==> src/rtl/serial_tofed_tx.sv <==
// Serial TOFED transmitter: encodes a decimal digit into a 3-of-5 codeword
// and shifts it out MSB-first, with an optional idle gap between frames.
module serial_tofed_tx #(
    parameter int unsigned GAP = 0
) (
    input  logic        clk,
    input  logic        resetH,
    input  logic [3:0]  digit,
    input  logic        load,
    output logic        ready,
    output logic        dout,
    output logic        frame_start,
    output logic        busy,
    output logic        err,
    output logic [15:0] frames_sent
);

    typedef enum logic [1:0] {StIdle, StShift, StGap} state_e;

    localparam bit         HasGap  = (GAP != 0);
    localparam logic [3:0] GapLast = 4'(HasGap ? GAP - 1 : 0);

    state_e      state_q, state_d;
    logic [4:0]  shreg_q, shreg_d;
    logic [2:0]  bit_cnt_q, bit_cnt_d;
    logic [3:0]  gap_cnt_q, gap_cnt_d;
    logic [15:0] frames_sent_q, frames_sent_d;
    logic        dout_q, dout_d;
    logic        frame_start_q, frame_start_d;
    logic        busy_q, busy_d;
    logic        err_q, err_d;
    logic        transfer;
    logic        digit_ok;

    // Codebook, MSB first; out-of-range digits never reach the shifter.
    function automatic logic [4:0] encode(input logic [3:0] d);
        case (d)
            4'd0:    encode = 5'b11100;
            4'd1:    encode = 5'b11010;
            4'd2:    encode = 5'b11001;
            4'd3:    encode = 5'b10110;
            4'd4:    encode = 5'b10101;
            4'd5:    encode = 5'b10011;
            4'd6:    encode = 5'b01110;
            4'd7:    encode = 5'b01101;
            4'd8:    encode = 5'b01011;
            4'd9:    encode = 5'b00111;
            default: encode = 5'b00000;
        endcase
    endfunction

    // Accept in IDLE, or on the last bit of a frame when frames run back-to-back.
    assign ready = resetH && ((state_q == StIdle) ||
                   ((state_q == StShift) && (bit_cnt_q == 3'd4) && !HasGap));

    assign transfer = load && ready;
    assign digit_ok = (digit <= 4'd9);

    // Next-state, datapath updates and registered-output precompute.
    always_comb begin
        state_d       = state_q;
        shreg_d       = shreg_q;
        bit_cnt_d     = bit_cnt_q;
        gap_cnt_d     = gap_cnt_q;
        frames_sent_d = frames_sent_q;
        err_d         = transfer && !digit_ok;

        case (state_q)
            StIdle: begin
                if (transfer && digit_ok) begin
                    state_d   = StShift;
                    shreg_d   = encode(digit);
                    bit_cnt_d = 3'd0;
                end
            end
            StShift: begin
                if (bit_cnt_q == 3'd4) begin
                    frames_sent_d = frames_sent_q + 16'd1;
                    if (HasGap) begin
                        state_d   = StGap;
                        gap_cnt_d = 4'd0;
                    end else if (transfer && digit_ok) begin
                        shreg_d   = encode(digit);
                        bit_cnt_d = 3'd0;
                    end else begin
                        state_d = StIdle;
                    end
                end else begin
                    // Rotate rather than shift so every stored bit stays live.
                    shreg_d   = {shreg_q[3:0], shreg_q[4]};
                    bit_cnt_d = bit_cnt_q + 3'd1;
                end
            end
            StGap: begin
                if (gap_cnt_q == GapLast) begin
                    state_d = StIdle;
                end else begin
                    gap_cnt_d = gap_cnt_q + 4'd1;
                end
            end
            default: state_d = StIdle;
        endcase

        dout_d        = (state_d == StShift) && shreg_d[4];
        frame_start_d = (state_d == StShift) && (bit_cnt_d == 3'd0);
        busy_d        = (state_d != StIdle);
    end

    // State and output registers with asynchronous active-low clear.
    always_ff @(posedge clk or negedge resetH) begin
        if (!resetH) begin
            state_q       <= StIdle;
            shreg_q       <= 5'd0;
            bit_cnt_q     <= 3'd0;
            gap_cnt_q     <= 4'd0;
            frames_sent_q <= 16'd0;
            dout_q        <= 1'b0;
            frame_start_q <= 1'b0;
            busy_q        <= 1'b0;
            err_q         <= 1'b0;
        end else begin
            state_q       <= state_d;
            shreg_q       <= shreg_d;
            bit_cnt_q     <= bit_cnt_d;
            gap_cnt_q     <= gap_cnt_d;
            frames_sent_q <= frames_sent_d;
            dout_q        <= dout_d;
            frame_start_q <= frame_start_d;
            busy_q        <= busy_d;
            err_q         <= err_d;
        end
    end

    assign dout        = dout_q;
    assign frame_start = frame_start_q;
    assign busy        = busy_q;
    assign err         = err_q;
    assign frames_sent = frames_sent_q;

endmodule

==> config.mk <==
export PLATFORM = asap7
export DESIGN_NAME = serial_tofed_tx
export DESIGN_NICKNAME = d
export VERILOG_FILES = /design/src/rtl/serial_tofed_tx.sv
export SDC_FILE = /design/constraint.sdc
export NUM_CORES = 1
export LEC_CHECK = 0
export ABC_AREA = 1
export BUFFER_PORTS_ARGS = -buffer_cell BUFx2_ASAP7_75t_R
export CORE_MARGIN = 1.5
export CORE_UTILIZATION = 35
export CORNER = TC
export CTS_CLUSTER_DIAMETER = 8
export DETAILED_ROUTE_END_ITERATION = 6
export PLACE_DENSITY = 0.61
export SYNTH_ARGS = -nofsm -noshare
export SYNTH_HDL_FRONTEND = slang
export SYNTH_SLANG_ARGS = --single-unit
==> constraint.sdc <==
# times in ps, capacitances in fF
create_clock -name clk -period 250 [get_ports clk]
set_input_delay 12.5 -clock clk [delete_from_list [all_inputs] [get_ports clk]]
set_output_delay 12.5 -clock clk [all_outputs]
set_load 0.5 [all_outputs]
* After elaboration in Yosys (flattened, before gate mapping)
Memories as Yosys holds them, arrays and structs flattened. Index checks and enable logic that the tools add are counted.
Word-level totals: flip-flop bits (word level) 34, bits in read-only memories 160, input port bits 7, output and inout port bits 21, logic and storage cells 52, memories 2
Memory list:
- (name not given) | depth 16, bits a word 5, read ports 1, clocked after memory_dff 0, write ports 0, RTL line 37 | case (d)
- (name not given) | depth 16, bits a word 5, read ports 1, clocked after memory_dff 0, write ports 0, RTL line 37
Operators by class: $add $sub $neg 3, magnitude comparators 1, eq/ne operators 6, muxes and demuxes 12, bitwise gates (word level) 1, reductions and logical operators 17
Operators by type and width (number):
- $add A16 B1 Y16 const B | 1
- $mux W5 | 3
- $pmux W5 S2 | 1
- $mux W2 | 4
- $logic_and A1 B1 Y1 | 7
- $mux W3 | 2
- $pmux W2 S3 | 1
- $pmux W3 S2 | 1
- $add A4 B1 Y4 const B | 1
- $eq A2 B1 Y1 const B | 2
- $le A4 B4 Y1 const B | 1
- $logic_not A4 Y1 | 1
- $reduce_and A2 Y1 | 2
- $reduce_bool A2 Y1 | 2
- $add A3 B1 Y3 const B | 1
- $eq A3 B3 Y1 const B | 1
- $logic_not A3 Y1 | 1
- $ne A3 B3 Y1 const B | 1
- $reduce_and A3 Y1 | 1
- $eq A2 B2 Y1 const B | 1
- $logic_not A2 Y1 | 1
- $ne A2 B1 Y1 const B | 1
- $logic_not A1 Y1 | 1
- $logic_or A1 B1 Y1 | 1
- $not A1 Y1 | 1

* Longest topological paths before layout
Gate-level depths: netlist of the first run.
depth in word-level cells 11, mapped depth 8, mapped depth without buffers 8

* Least setup slack after synthesis of the first run
OpenSTA, ideal clock, no wires.
path type register -> register, start point reg bit_cnt_q[0], end point reg frames_sent_q[15] (netlist: frames_sent[15]), setup time 24.6 ps, data arrival time 243.8 ps, data required time 225.4 ps, path slack -18.4 ps, stages on the path, launching flop included 7, buffers on the path 0, clock period less this slack 268.4 ps, cells stage by stage DFFASRHQNx1 -> NAND3x2 -> NOR3x2 -> NAND3x2 -> NOR3x2 -> NAND2x1 -> XOR2x1
Between the ends: word-level cells in the longest chain between the ends 2
RTL lines:
- start, declared | RTL line 25 | logic [2:0] bit_cnt_q, bit_cnt_d;
- start signal, assigned | RTL line 124 | bit_cnt_q <= bit_cnt_d;
- $eq A3 B3 Y1 | RTL line 77 | if (bit_cnt_q == 3'd4) begin
- $reduce_and A2 Y1 (no source line)
- end signal, assigned | RTL line 126 | frames_sent_q <= frames_sent_d;
- end, declared | RTL line 27 | logic [15:0] frames_sent_q, frames_sent_d;
No other way between the ends. A chain may end at the register's enable or synchronous reset.

* Worst setup path after layout of the first run
Same ends and word-level chain as after synthesis.

==> results of run 1 <==
[sequential cells by signal, indices dropped and copies added (netlist names)]
register	flops
busy	1
state_q	2
bit_cnt_q	3
dout	1
frames_sent	16
err	1
gap_cnt_q	4
frame_start	1
shreg_q	5
[routing by layer]
metal,vias up,global-route usage (%),share of wire (%)
M7,-,0,0
M6,0,0,0
M5,0,1.440,2.8
M4,16,1.962,7.9
M3,57,7.935,47
M2,978,9.044,42
M1,739,-,-
[cells in the final DEF, fill, tap and decap left out, types with 6 or more instances in the layout]
cell type / count
XOR2x2: 15
AOI21x1: 6
INVx1: 38
BUFx2: 33
NOR2x1: 17
AND2x2: 7
NOR2x2: 7
TIEHIx1: 34
BUFx3: 27
DFFASRHQNx1: 34
NAND2x1: 17
[layout make-up]
class	count	area, sq um	share of cell area (%)
timing repair buffer	59	5.059	13.31
sequential	34	12.89	33.91
tap	66	1.925	5.063
clock buffer	6	0.4374	1.151
tie	34	1.487	3.913
inverter	44	2.027	5.332
multi-input combinational	114	14.10	37.09
clock inverter	1	0.08748	0.2301
[metrics by stage]
stage          hold slack [ps]  power [uW]
6_report                 5.076       604.8
5_1_grt                  4.575       631.7
4_1_cts                  3.696       606.8
3_5_place_dp             56.43       511.1
3_3_place_gp             55.78       510.4
2_1_floorplan           -8.663       412.6
[timing repair]
| item | CTS | global route |
|---|---|---|
| endpoints found under the setup margin | 20 | 19 |
| setup buffers | 6 | 2 |
| resized for setup | 7 | 4 |
| hold buffers | 1 | 0 |
| hold endpoints to repair | 34 | 0 |
| pin swaps | 18 | 11 |
[worst min-delay path by stage]
stage                   end  startpoint  slack, ps
2_1_floorplan  bit_cnt_q[0]      resetH         -9
6_report         shreg_q[2]    digit[3]          5
5_1_grt          shreg_q[2]    digit[3]          5
4_1_cts          shreg_q[2]    digit[3]          4
3_5_place_dp     state_q[1]      resetH         56
3_3_place_gp   gap_cnt_q[2]      resetH         56
[cell families (layout without fill, tap and decap cells)]
| family | after synthesis | count (layout) | synth area share [%] |
|---|---|---|---|
| buffers and inverters | 45 | 110 | 7.280 |
| DFF | 34 | 34 | 44.69 |
| and+or+nand+nor | 73 | 73 | 28.82 |
| other | 1 | 34 | 0.1517 |
| AOI/OAI and AO/OA | 22 | 22 | 8.443 |
| xor gates and xnor gates | 19 | 19 | 10.62 |
[power groups by stage]
stage               Sequential [uW]  Combinational (uW)  Clock (uW)
floorplan                       195                 218           0
global placement                191                 319           0
detailed placement              191                 320           0
CTS                             186                 339        82.3
global route                    187                 357        87.2
finish                          185                 339        80.6
[worst register-to-register path, stage delays in order (launching register included)]
cell and delay (ps):
DFFASRHQNx1 77, BUFx6f 29, NAND3x2 20, NOR3x2 24
NAND3x2 32, NOR3x2 19, NAND2x1 19, XOR2x1 22
==> results.md, run 1 <==
* Post-Route Utilization at 47.31%
* Slowest CP cell: DFFASRHQNx1
* WP buf/inv at 1
* Slew Limit Headroom at 68.34%
* Worst setup EP type: register
* Drt pass-1 iters at 2
* Static Leak at 0.02780 uW
* Gpl congestion at 0.5249
* Cell Chain, Critical Path: BUFx6f, NAND3x2, NOR3x2, NAND3x2, NOR3x2, NAND2x1, XOR2x1
* Max incr delay on CP at 77 ps
* Crit start category: register
* Post-layout minimum cycle time at 256.9 ps
* 1st-iter DRT viols at 27
* Worst Reg-to-Reg Cells at 7
* Status: finished, violations left
* Top FF cell, synth: DFFASRHQNx1
* Worst Hold Class: in2reg
* Arr. time, crit path at 292 ps
* Pint at ~350 uW
* CP Depth at 7
* Unrepaired setup endpoints after global routing: true
* Net Switching at roughly 250 uW
* Final #Nets at around 300
* Root Driver: BUFx2
* Top delay family on crit path: simple AND/OR/NAND/NOR gates
* R2r setup slk at -7 ps
* Max-Cap Viols at 0
* # setup viols final at 13
* Switching part of the total at between 40 and 50%
* Later-pin clock latency in the skew report at slightly above 50 ps
* Synth unique cells at 26
* All-Layer GR Usage at between 4 and 5%
* Syn_area_per_cell at 0.1487 sq um
* Vias in the first global route at 1832
* Global-route wire length before repair at 811 um
* M2 WL at 197 um
* Initial Utilization at 35.89%
* Worst Setup Slack, final at -6.887 ps
* RR Endpoint: frames_sent[15]
* Vias/cell at around 5
* CP Capture Point: frames_sent[15]
* Die area at 145.9 sq um
* M3 WL at approximately 220 um
* Drt wl/cell at 1.304 um
* Post-synth top area cell: DFFASRHQNx1
* Die X at 12.08 um
* Clock Path Buffers at 2
* Ant diodes at 0
* Peak supply drop at between 3 and 4 mV
* Ports at 28
* Crit path from: bit_cnt_q[0]
* Failing checks: setup timing
* Synth area leaders: DFFASRHQNx1 45%, XOR2x2 8.3%, NOR2x1 6.4%, INVx1 6.1%, NAND2x1 5.5%
* Netlist Area Pre-Place at 28.84 sq um
* Clock power frac at 13.3%
* Worst Path Required at between 200 and 300 ps
* WS Path Type: reg2reg
* Post-synthesis cell count at around 190
* Area share of the largest cell type after synthesis at 44.69%
* Number of remaining DRC errors at 0
* Post-DRT Antenna Nets at 0
* Clk sink count at 34
* Placement Setup Slack at -12.25 ps
* Die extent in y at between 10 and 15 um
* Crit-path max FO at 4
* Sequential share of power at 30.6%
* Reg2reg start: bit_cnt_q[0]
* Vias post-DR at 1790
* Seq/Total Area, Yosys at 44.69%
* Slew Limit Fails at 0
* Syn-to-layout area delta at 31.80%
* Final hold vios at 0
* Worst Tran Pin Value at around 100 ps
* Clk slew on worst S/H paths at 33 ps
* Largest net degree at the start of global routing at 35
* Post-route cell area at approximately 38 sq um
* Final clock skew at 4.919 ps
* CTS tree: done
* Worst hold stages at 4
* M4 wire len at 37 um
* Commonest cells post-synth: 40 x INVx1, 34 x DFFASRHQNx1, 21 x NOR2x1
* Routed WL at 467 um
* Yosys reg bits at 34
* Pwr dens at 15910 nW/um^2
* Layout Cells excl Fill at approximately 360
* CORE AREA at 80.35 sq um
* Period utilization at 102.8%
* Comb pwr share at 56.1%
* Post-detail-place hpwl at 370.8 um
* Share of layout cells above drive strength 1 at 41.10%
* Remaining global-route overflow at 0
* Ys Warns at 1
* CTS H-Tree Depth at 2
* Placed insts at 342
* # port buffers at 27
* Placed inst area at ~36 sq um
* CTS buffer count at 5
* Fill count at between 400 and 500
* Max Fclk at 3.893 GHz
* Cell row count at 33
* Setup TNS at -42.70 ps
* FFs w/ async S/R, synth at 100.0%
* Most frequent cell after synthesis: INVx1
Note: power is estimated with default switching activity, not from simulation.
==> run 2, diff against run 1 <==
--- a/config.mk
+++ b/config.mk
@@ -12,7 +12,7 @@
 export CORNER = TC
 export CTS_CLUSTER_DIAMETER = 8
 export DETAILED_ROUTE_END_ITERATION = 6
-export PLACE_DENSITY = 0.61
+export PLACE_DENSITY = 0.6
 export SYNTH_ARGS = -nofsm -noshare
 export SYNTH_HDL_FRONTEND = slang
 export SYNTH_SLANG_ARGS = --single-unit
==> constraint.sdc (replaced) <==
# times in ps, capacitances in fF
create_clock -name clk -period 280 [get_ports clk]
set_input_delay 14 -clock clk [delete_from_list [all_inputs] [get_ports clk]]
set_output_delay 14 -clock clk [all_outputs]
set_load 0.5 [all_outputs]
==> run 2 against run 1 <==
The run now ends clean; hold slack got worse by 0.87 ps; utilization fell by 2.9 points; critical path type unchanged; critical path depth fell by 1; critical endpoint is now frames_sent[5]; worst setup slack improved by 17 ps.
==> results.md, run 2 (synthesis gave the netlist of run 1 again) <==
* Cell Chain, Critical Path: NAND3x2, NOR3x2, BUFx3, NAND2x1, NOR2x1, XOR2x2
* Overall power at 508.3 uW (-16%)
* Ports at 28 (unchanged)
* Cell row count at 33 (unchanged)
* Clk sink count at 34 (unchanged)
* Number of remaining DRC errors at 0 (unchanged)
* Gr busiest metal: M2
* Clk slew on worst S/H paths at 31 ps (-2 ps)
* Comb pwr share at 47.8% (-8.3 points)
* Max-Cap Viols at 0 (unchanged)
* Slew Limit Headroom at 67.00% (-1.3 points)
* Later-pin clock latency in the skew report at 51 ps (about the same)
* Crit start category: register
* Worst Path Required at 316 ps (+31 ps)
* Period utilization at 96.54% (-6.2 points)
* Syn-to-layout area delta at 23.61%
* Reg area at 12.89 sq um (unchanged)
* Worst Reg-to-Reg Cells at 6 (-1)
* Root Driver: BUFx2
* Post-Route Utilization at 44.37% (-2.9 points)
* Worst Tran Pin Value at 105.6 ps (+4.291 ps)
* Post-layout minimum cycle time at 270.3 ps (+13.43 ps)
* Top delay family on crit path: simple AND/OR/NAND/NOR gates
* CP Capture Point: frames_sent[5]
* Pwr dens at 14260 nW/um^2 (-10%)
* All-Layer GR Usage at 3.915% (-0.24 points)
* WP buf/inv at 1 (unchanged)
* Unrepaired setup endpoints after global routing: true
* Final #Nets at 276 (-7.7%)
* Switching part of the total at 41.37% (-0.67 points)
* Largest net degree at the start of global routing at 35 (unchanged)
* Arr. time, crit path at 306 ps (+14 ps)
* Status: complete, no violations
* Commonest non-fill, non-tap cell in the layout: INVx1
* Worst Setup Slack, final at 9.679 ps (+16.57 ps)
* Gpl congestion at 0.5304 (+1.0%)
* Static Leak at 0.02351 uW (-15%)
* M2 usage at 8.291% (-0.75 points)
* CTS H-Tree Depth at 2 (unchanged)
* Crit path from: bit_cnt_q[0]
* Global routing usage on M3 at 7.811% (-0.12 points)
* Global-route wire length before repair at 747 um (-7.9%)
* Clock power frac at 18.8% (+5.5 points)
* Worst Hold Class: in2reg
* Peak supply drop at 3.814 mV (+14%)
* M4 Resource Use GR at 1.344% (-0.62 points)
* Vias in the first global route at 1656 (-9.6%)
* Clock Path Buffers at 2 (unchanged)
* Sequential share of power at 33.4% (+2.8 points)
* Multi-input logic area at 13.81 sq um (-2.1%)
* Die X at 12.08 um (unchanged)
* # setup viols final at 0 (-13)
* Drt pass-1 iters at 2 (unchanged)
* Post-detail-place hpwl at 354.3 um (-4.4%)
* Die extent in y at 12.08 um (unchanged)
* CORE AREA at 80.35 sq um (unchanged)
* Crit-path max FO at 6 (+2)
* CTS tree: done
* Reg2reg start: bit_cnt_q[0]
* Worst setup EP type: register
* Post-DRT Antenna Nets at 0 (unchanged)
* Initial Utilization at 35.89% (unchanged)
* Drt wl/cell at 1.289 um (-1.2%)
* Fill count at 450 (+0.90%)
* Slowest CP cell: DFFASRHQNx1
* Remaining global-route overflow at 0 (unchanged)
* Max incr delay on CP at 85 ps (+8 ps)
* Vias post-DR at 1687 (-5.8%)
* RR Endpoint: frames_sent[5]
* Final clock skew at 4.285 ps (-0.6331 ps)
* 1st-iter DRT viols at 21 (-22%)
* Slew Limit Fails at 0 (unchanged)
* CP Depth at 6 (-1)
* Pint at 297.9 uW (-15%)
* # port buffers at 27 (unchanged)
* Commonest non-fill, non-tap cells in the layout: 40 x INVx1, 34 x DFFASRHQNx1, 34 x TIEHIx1, 34 x BUFx2, 21 x NOR2x1
* Routed WL at 433 um (-7.3%)
* Max Fclk at 3.699 GHz (-5.0%)
* Net Switching at 210.3 uW (-17%)
* Vias/cell at 5.021 (+0.42%)
* Ant diodes at 0 (unchanged)
* WS Path Type: reg2reg
* R2r setup slk at 10 ps (+17 ps)
* Placement Setup Slack at 6.769 ps (+19.02 ps)
* Final hold vios at 0 (unchanged)
* CTS buffer count at 5 (unchanged)
* Die area at 145.9 sq um (unchanged)
* Share of layout cells above drive strength 1 at 33.70% (-7.4 points)
* Max reg flops at 16 (unchanged)
run 2: worst min path at each step:
stage	cells after the start	from	end
floorplan	0	resetH	bit_cnt_q[0]
global placement	2	resetH	frames_sent[7]
detailed placement	2	resetH	frames_sent[7]
CTS	4	digit[3]	shreg_q[2]
global route	4	digit[3]	shreg_q[2]
finish	4	digit[3]	shreg_q[2]
run 2: power by group through the flow:
stage	sequential, uW	combinational (uW)	clock [uW]
6_report	170	243	95.7
5_1_grt	171	257	103
4_1_cts	170	242	98.0
3_5_place_dp	174	241	0
3_3_place_gp	173	241	0
2_1_floorplan	174	195	0
run 2: worst register-to-register path, stage by stage, from the launching register on:
cell         delay (ps)
DFFASRHQNx1          85
NAND3x2              44
NOR3x2               29
BUFx3                30
NAND2x1              18
NOR2x1               15
XOR2x2               35
run 2: timing repair:
item	in CTS	in global routing
endpoints found under the setup margin	0	4
setup buffers	0	2
hold endpoints to repair	34	0
hold buffers	1	0
resized for setup	0	0
run 2: area by class of cell:
cell class                      instances  area share (%)
Timing Repair Buffer                   36           7.689
Inverter                               44           5.562
Clock buffer                            8           2.290
Multi-Input combinational cell        114           38.73
Tap cell                               66           5.399
Sequential cell                        34           36.16
Tie cell                               34           4.172
run 2: routing by layer:
metal	share of wire, %	routed length [um]	vias to the layer above
M1	-	-	691
M2	41	176	922
M3	49	212	51
M4	5.3	23	23
M5	5.1	22	0
M6	0	0	0
M7	0	0	-
run 2: per-stage QoR:
step | instance area [sq um] | instances | setup TNS (ps) | hold slack [ps]
finish | 35.65 | 336 | 0 | 4.204
global route | 35.65 | 336 | -0.6722 | 4.440
CTS | 35.47 | 334 | 0 | 2.353
detailed placement | 34.58 | 325 | 0 | 58.55
global placement | 34.58 | 325 | 0 | 58.35
floorplan | 30.28 | 227 | 0 | -7.163
==> run 3, diff against run 2 <==
--- a/config.mk
+++ b/config.mk
@@ -7,12 +7,15 @@
 export LEC_CHECK = 0
 export ABC_AREA = 1
 export BUFFER_PORTS_ARGS = -buffer_cell BUFx2_ASAP7_75t_R
+export CAP_MARGIN = 10
 export CORE_MARGIN = 1.5
 export CORE_UTILIZATION = 35
 export CORNER = TC
 export CTS_CLUSTER_DIAMETER = 8
 export DETAILED_ROUTE_END_ITERATION = 6
+export HOLD_SLACK_MARGIN = 5.0
 export PLACE_DENSITY = 0.6
+export REMOVE_ABC_BUFFERS = 1
 export SYNTH_ARGS = -nofsm -noshare
 export SYNTH_HDL_FRONTEND = slang
 export SYNTH_SLANG_ARGS = --single-unit
==> run 3 against run 2 <==
Routed wire length increased by 4.8%; die area unchanged; power increased by 2.1%; via count increased by 5.9%; sequential share of layout area decreased by 0.68 points; sequential cell count unchanged; clock power increased by 2%; sequential power about the same; hold slack improved by 4.0 ps; global-route usage increased by 0.16 points; final area increased by 1.9%; largest cell class unchanged; largest power group unchanged; highest routed layer unchanged.
==> results.md, run 3 (synthesis gave the netlist of run 1 again) <==
* Max reg flops at 16 (unchanged)
* # setup viols final at 0 (unchanged)
* Worst Tran Pin Value at 102.6 ps (-2.985 ps)
* Max incr delay on CP at 78 ps (-7 ps)
* Post-layout minimum cycle time at 272.5 ps (+2.153 ps)
* Ant diodes at 0 (unchanged)
* Pwr dens at 14280 nW/um^2 (+0.16%)
* Post-route cell area at 36.33 sq um (+1.9%)
* # port buffers at 27 (unchanged)
* Later-pin clock latency in the skew report at 53 ps (about the same)
* Clock power frac at 18.7% (about the same)
* Unrepaired setup endpoints after global routing: true
* All-Layer GR Usage at 4.076% (+0.16 points)
* Net Switching at 216.6 uW (+3.0%)
* Die area at 145.9 sq um (unchanged)
* Slowest CP cell: DFFASRHQNx1
* Period utilization at 97.31% (+0.77 points)
* Max Fclk at 3.670 GHz (-0.79%)
* Cell row count at 33 (unchanged)
* Clock Path Buffers at 2 (unchanged)
* Root Driver: BUFx2
* Share of layout cells above drive strength 1 at 35.61% (+1.9 points)
* CTS H-Tree Depth at 2 (unchanged)
* Die X at 12.08 um (unchanged)
* Placed insts at 327 (+0.62%)
* Final clock skew at 5.773 ps (+1.488 ps)
* Vias in the first global route at 1784 (+7.7%)
* Crit-path max FO at 7 (+1)
* Vias/cell at 5.192 (+3.4%)
* Post-Route Utilization at 45.22% (+0.85 points)
* Syn-to-layout area delta at 25.99%
* Global-route wire length before repair at 788 um (+5.5%)
* Comb pwr share at 49.2% (+1.4 points)
* Ports at 28 (unchanged)
* Arr. time, crit path at 308 ps (+3 ps)
* CORE AREA at 80.35 sq um (unchanged)
* Slew Limit Fails at 0 (unchanged)
* Die extent in y at 12.08 um (unchanged)
* Clk slew on worst S/H paths at 36 ps (+5 ps)
* Number of remaining DRC errors at 0 (unchanged)
* Static Leak at 0.02472 uW (+5.1%)
* Cell Chain, Critical Path: INVx2, NAND3x2, BUFx3, AND2x2, NOR2x2, NOR2x2, NAND2x2, NOR2x2
* Placed inst area at 34.76 sq um (+0.51%)
* Worst Hold Class: in2async
* Commonest non-fill, non-tap cell in the layout: INVx1
* Vias post-DR at 1786 (+5.9%)
* Peak supply drop at 3.334 mV (-13%)
* R2r setup slk at 8 ps (-2 ps)
* Drt wl/cell at 1.320 um (+2.4%)
* Worst Path Required at 316 ps (about the same)
* Commonest non-fill, non-tap cells in the layout: 40 x INVx1, 35 x BUFx2, 34 x DFFASRHQNx1, 34 x TIEHIx1, 21 x NOR2x1
* CTS tree: done
* Sequential share of power at 32.1% (-1.3 points)
* Largest net degree at the start of global routing at 35 (unchanged)
* Slew Limit Headroom at 67.93% (+0.93 points)
* Pint at 302.3 uW (+1.5%)
* Switching part of the total at 41.74% (+0.36 points)
* Clk sink count at 34 (unchanged)
* CTS buffer count at 5 (unchanged)
* Worst setup EP type: register
* Drt pass-1 iters at 4 (+2)
* Post-DRT Antenna Nets at 0 (unchanged)
* Initial Utilization at 35.89% (unchanged)
* Remaining global-route overflow at 0 (unchanged)
* Routed WL at 454 um (+4.8%)
* Max-Cap Viols at 0 (unchanged)
* 1st-iter DRT viols at 54 (+160%)
* Status: complete, no violations
* Crit start category: register
* Final hold vios at 0 (unchanged)
* Setup TNS at 0 ps (unchanged)
* Post-detail-place hpwl at 365.8 um (+3.2%)
* Most used cell, CP: NOR2x2
* WS Path Type: reg2reg
* Hold Slack at 8.222 ps (+4.019 ps)
* Layout Cells excl Fill at 344 (+2.4%)
* Gpl congestion at 0.5260 (-0.83%)
* Final #Nets at 284 (+2.9%)
==> run 3: cell count changes in the layout (fill, tap and decap cells not counted) <==
cell	delta
BUFx2	+1
BUFx3	+6
INVx4	+1
==> run 3: per-layer routing <==
| layer | routed length [um] | global-route usage [%] | share of wire, % | up-vias |
|---|---|---|---|---|
| M1 | - | - | - | 707 |
| M2 | 176 | 8.448 | 39 | 995 |
| M3 | 228 | 8.326 | 50 | 60 |
| M4 | 24 | 1.290 | 5.3 | 24 |
| M5 | 24 | 1.855 | 5.3 | 0 |
| M6 | 0 | 0 | 0 | 0 |
| M7 | 0 | 0 | 0 | - |
==> run 3: path summary, 6_finish.rpt <==
kind | startpoint | to | cells after the start
max | bit_cnt_q[2] | frame_start | 8
min | resetH | frames_sent[10] | 3
max reg2reg | bit_cnt_q[2] | frame_start | 8
min reg2reg | shreg_q[3] | shreg_q[3] | 1
max in group asynchronous | resetH | dout | 3
min in group clk | digit[2] | shreg_q[0] | 4
==> run 3: final cells by class <==
cell class,count,area [sq um]
clock buffers,7,0.7436
clock inverters,1,0.08748
fillers,439,44.02
inverters,44,1.983
multi-input cells,114,13.81
flip-flops and latches,34,12.89
well taps,66,1.925
tie cells,34,1.487
repair buffers,44,3.412
==> run 3: stage by stage <==
stage / setup slack (ps) / power (uW)
after floorplan: 5.316 / 368.7
after global placement: 11.38 / 423.2
after detailed placement: 9.046 / 424.4
after CTS: 5.969 / 520.6
after global routing: -0.7717 / 543.1
final: 7.526 / 518.9
==> run 3: power by group through the flow <==
stage	registers, uW	logic (uW)	clock network, uW
after global placement	170	253	0
final	167	255	97.2
after CTS	167	254	98.8
after global routing	169	271	103
after detailed placement	171	253	0
after floorplan	174	195	0
==> run 3: worst max-delay path, delay by kind of cell (launching register included) <==
family	cells	cell delay, ps
buffers and inverters	2	50
flip-flops	1	78
AND/OR/NAND/NOR	6	125
==> run 3: repair_timing <==
item | 4_1_cts | 5_1_grt
hold buffers | 3 | 0
setup endpoints to repair | 0 | 6
endpoints found under the hold margin | 35 | 0
setup buffers | 0 | 6
resized for setup | 0 | 0
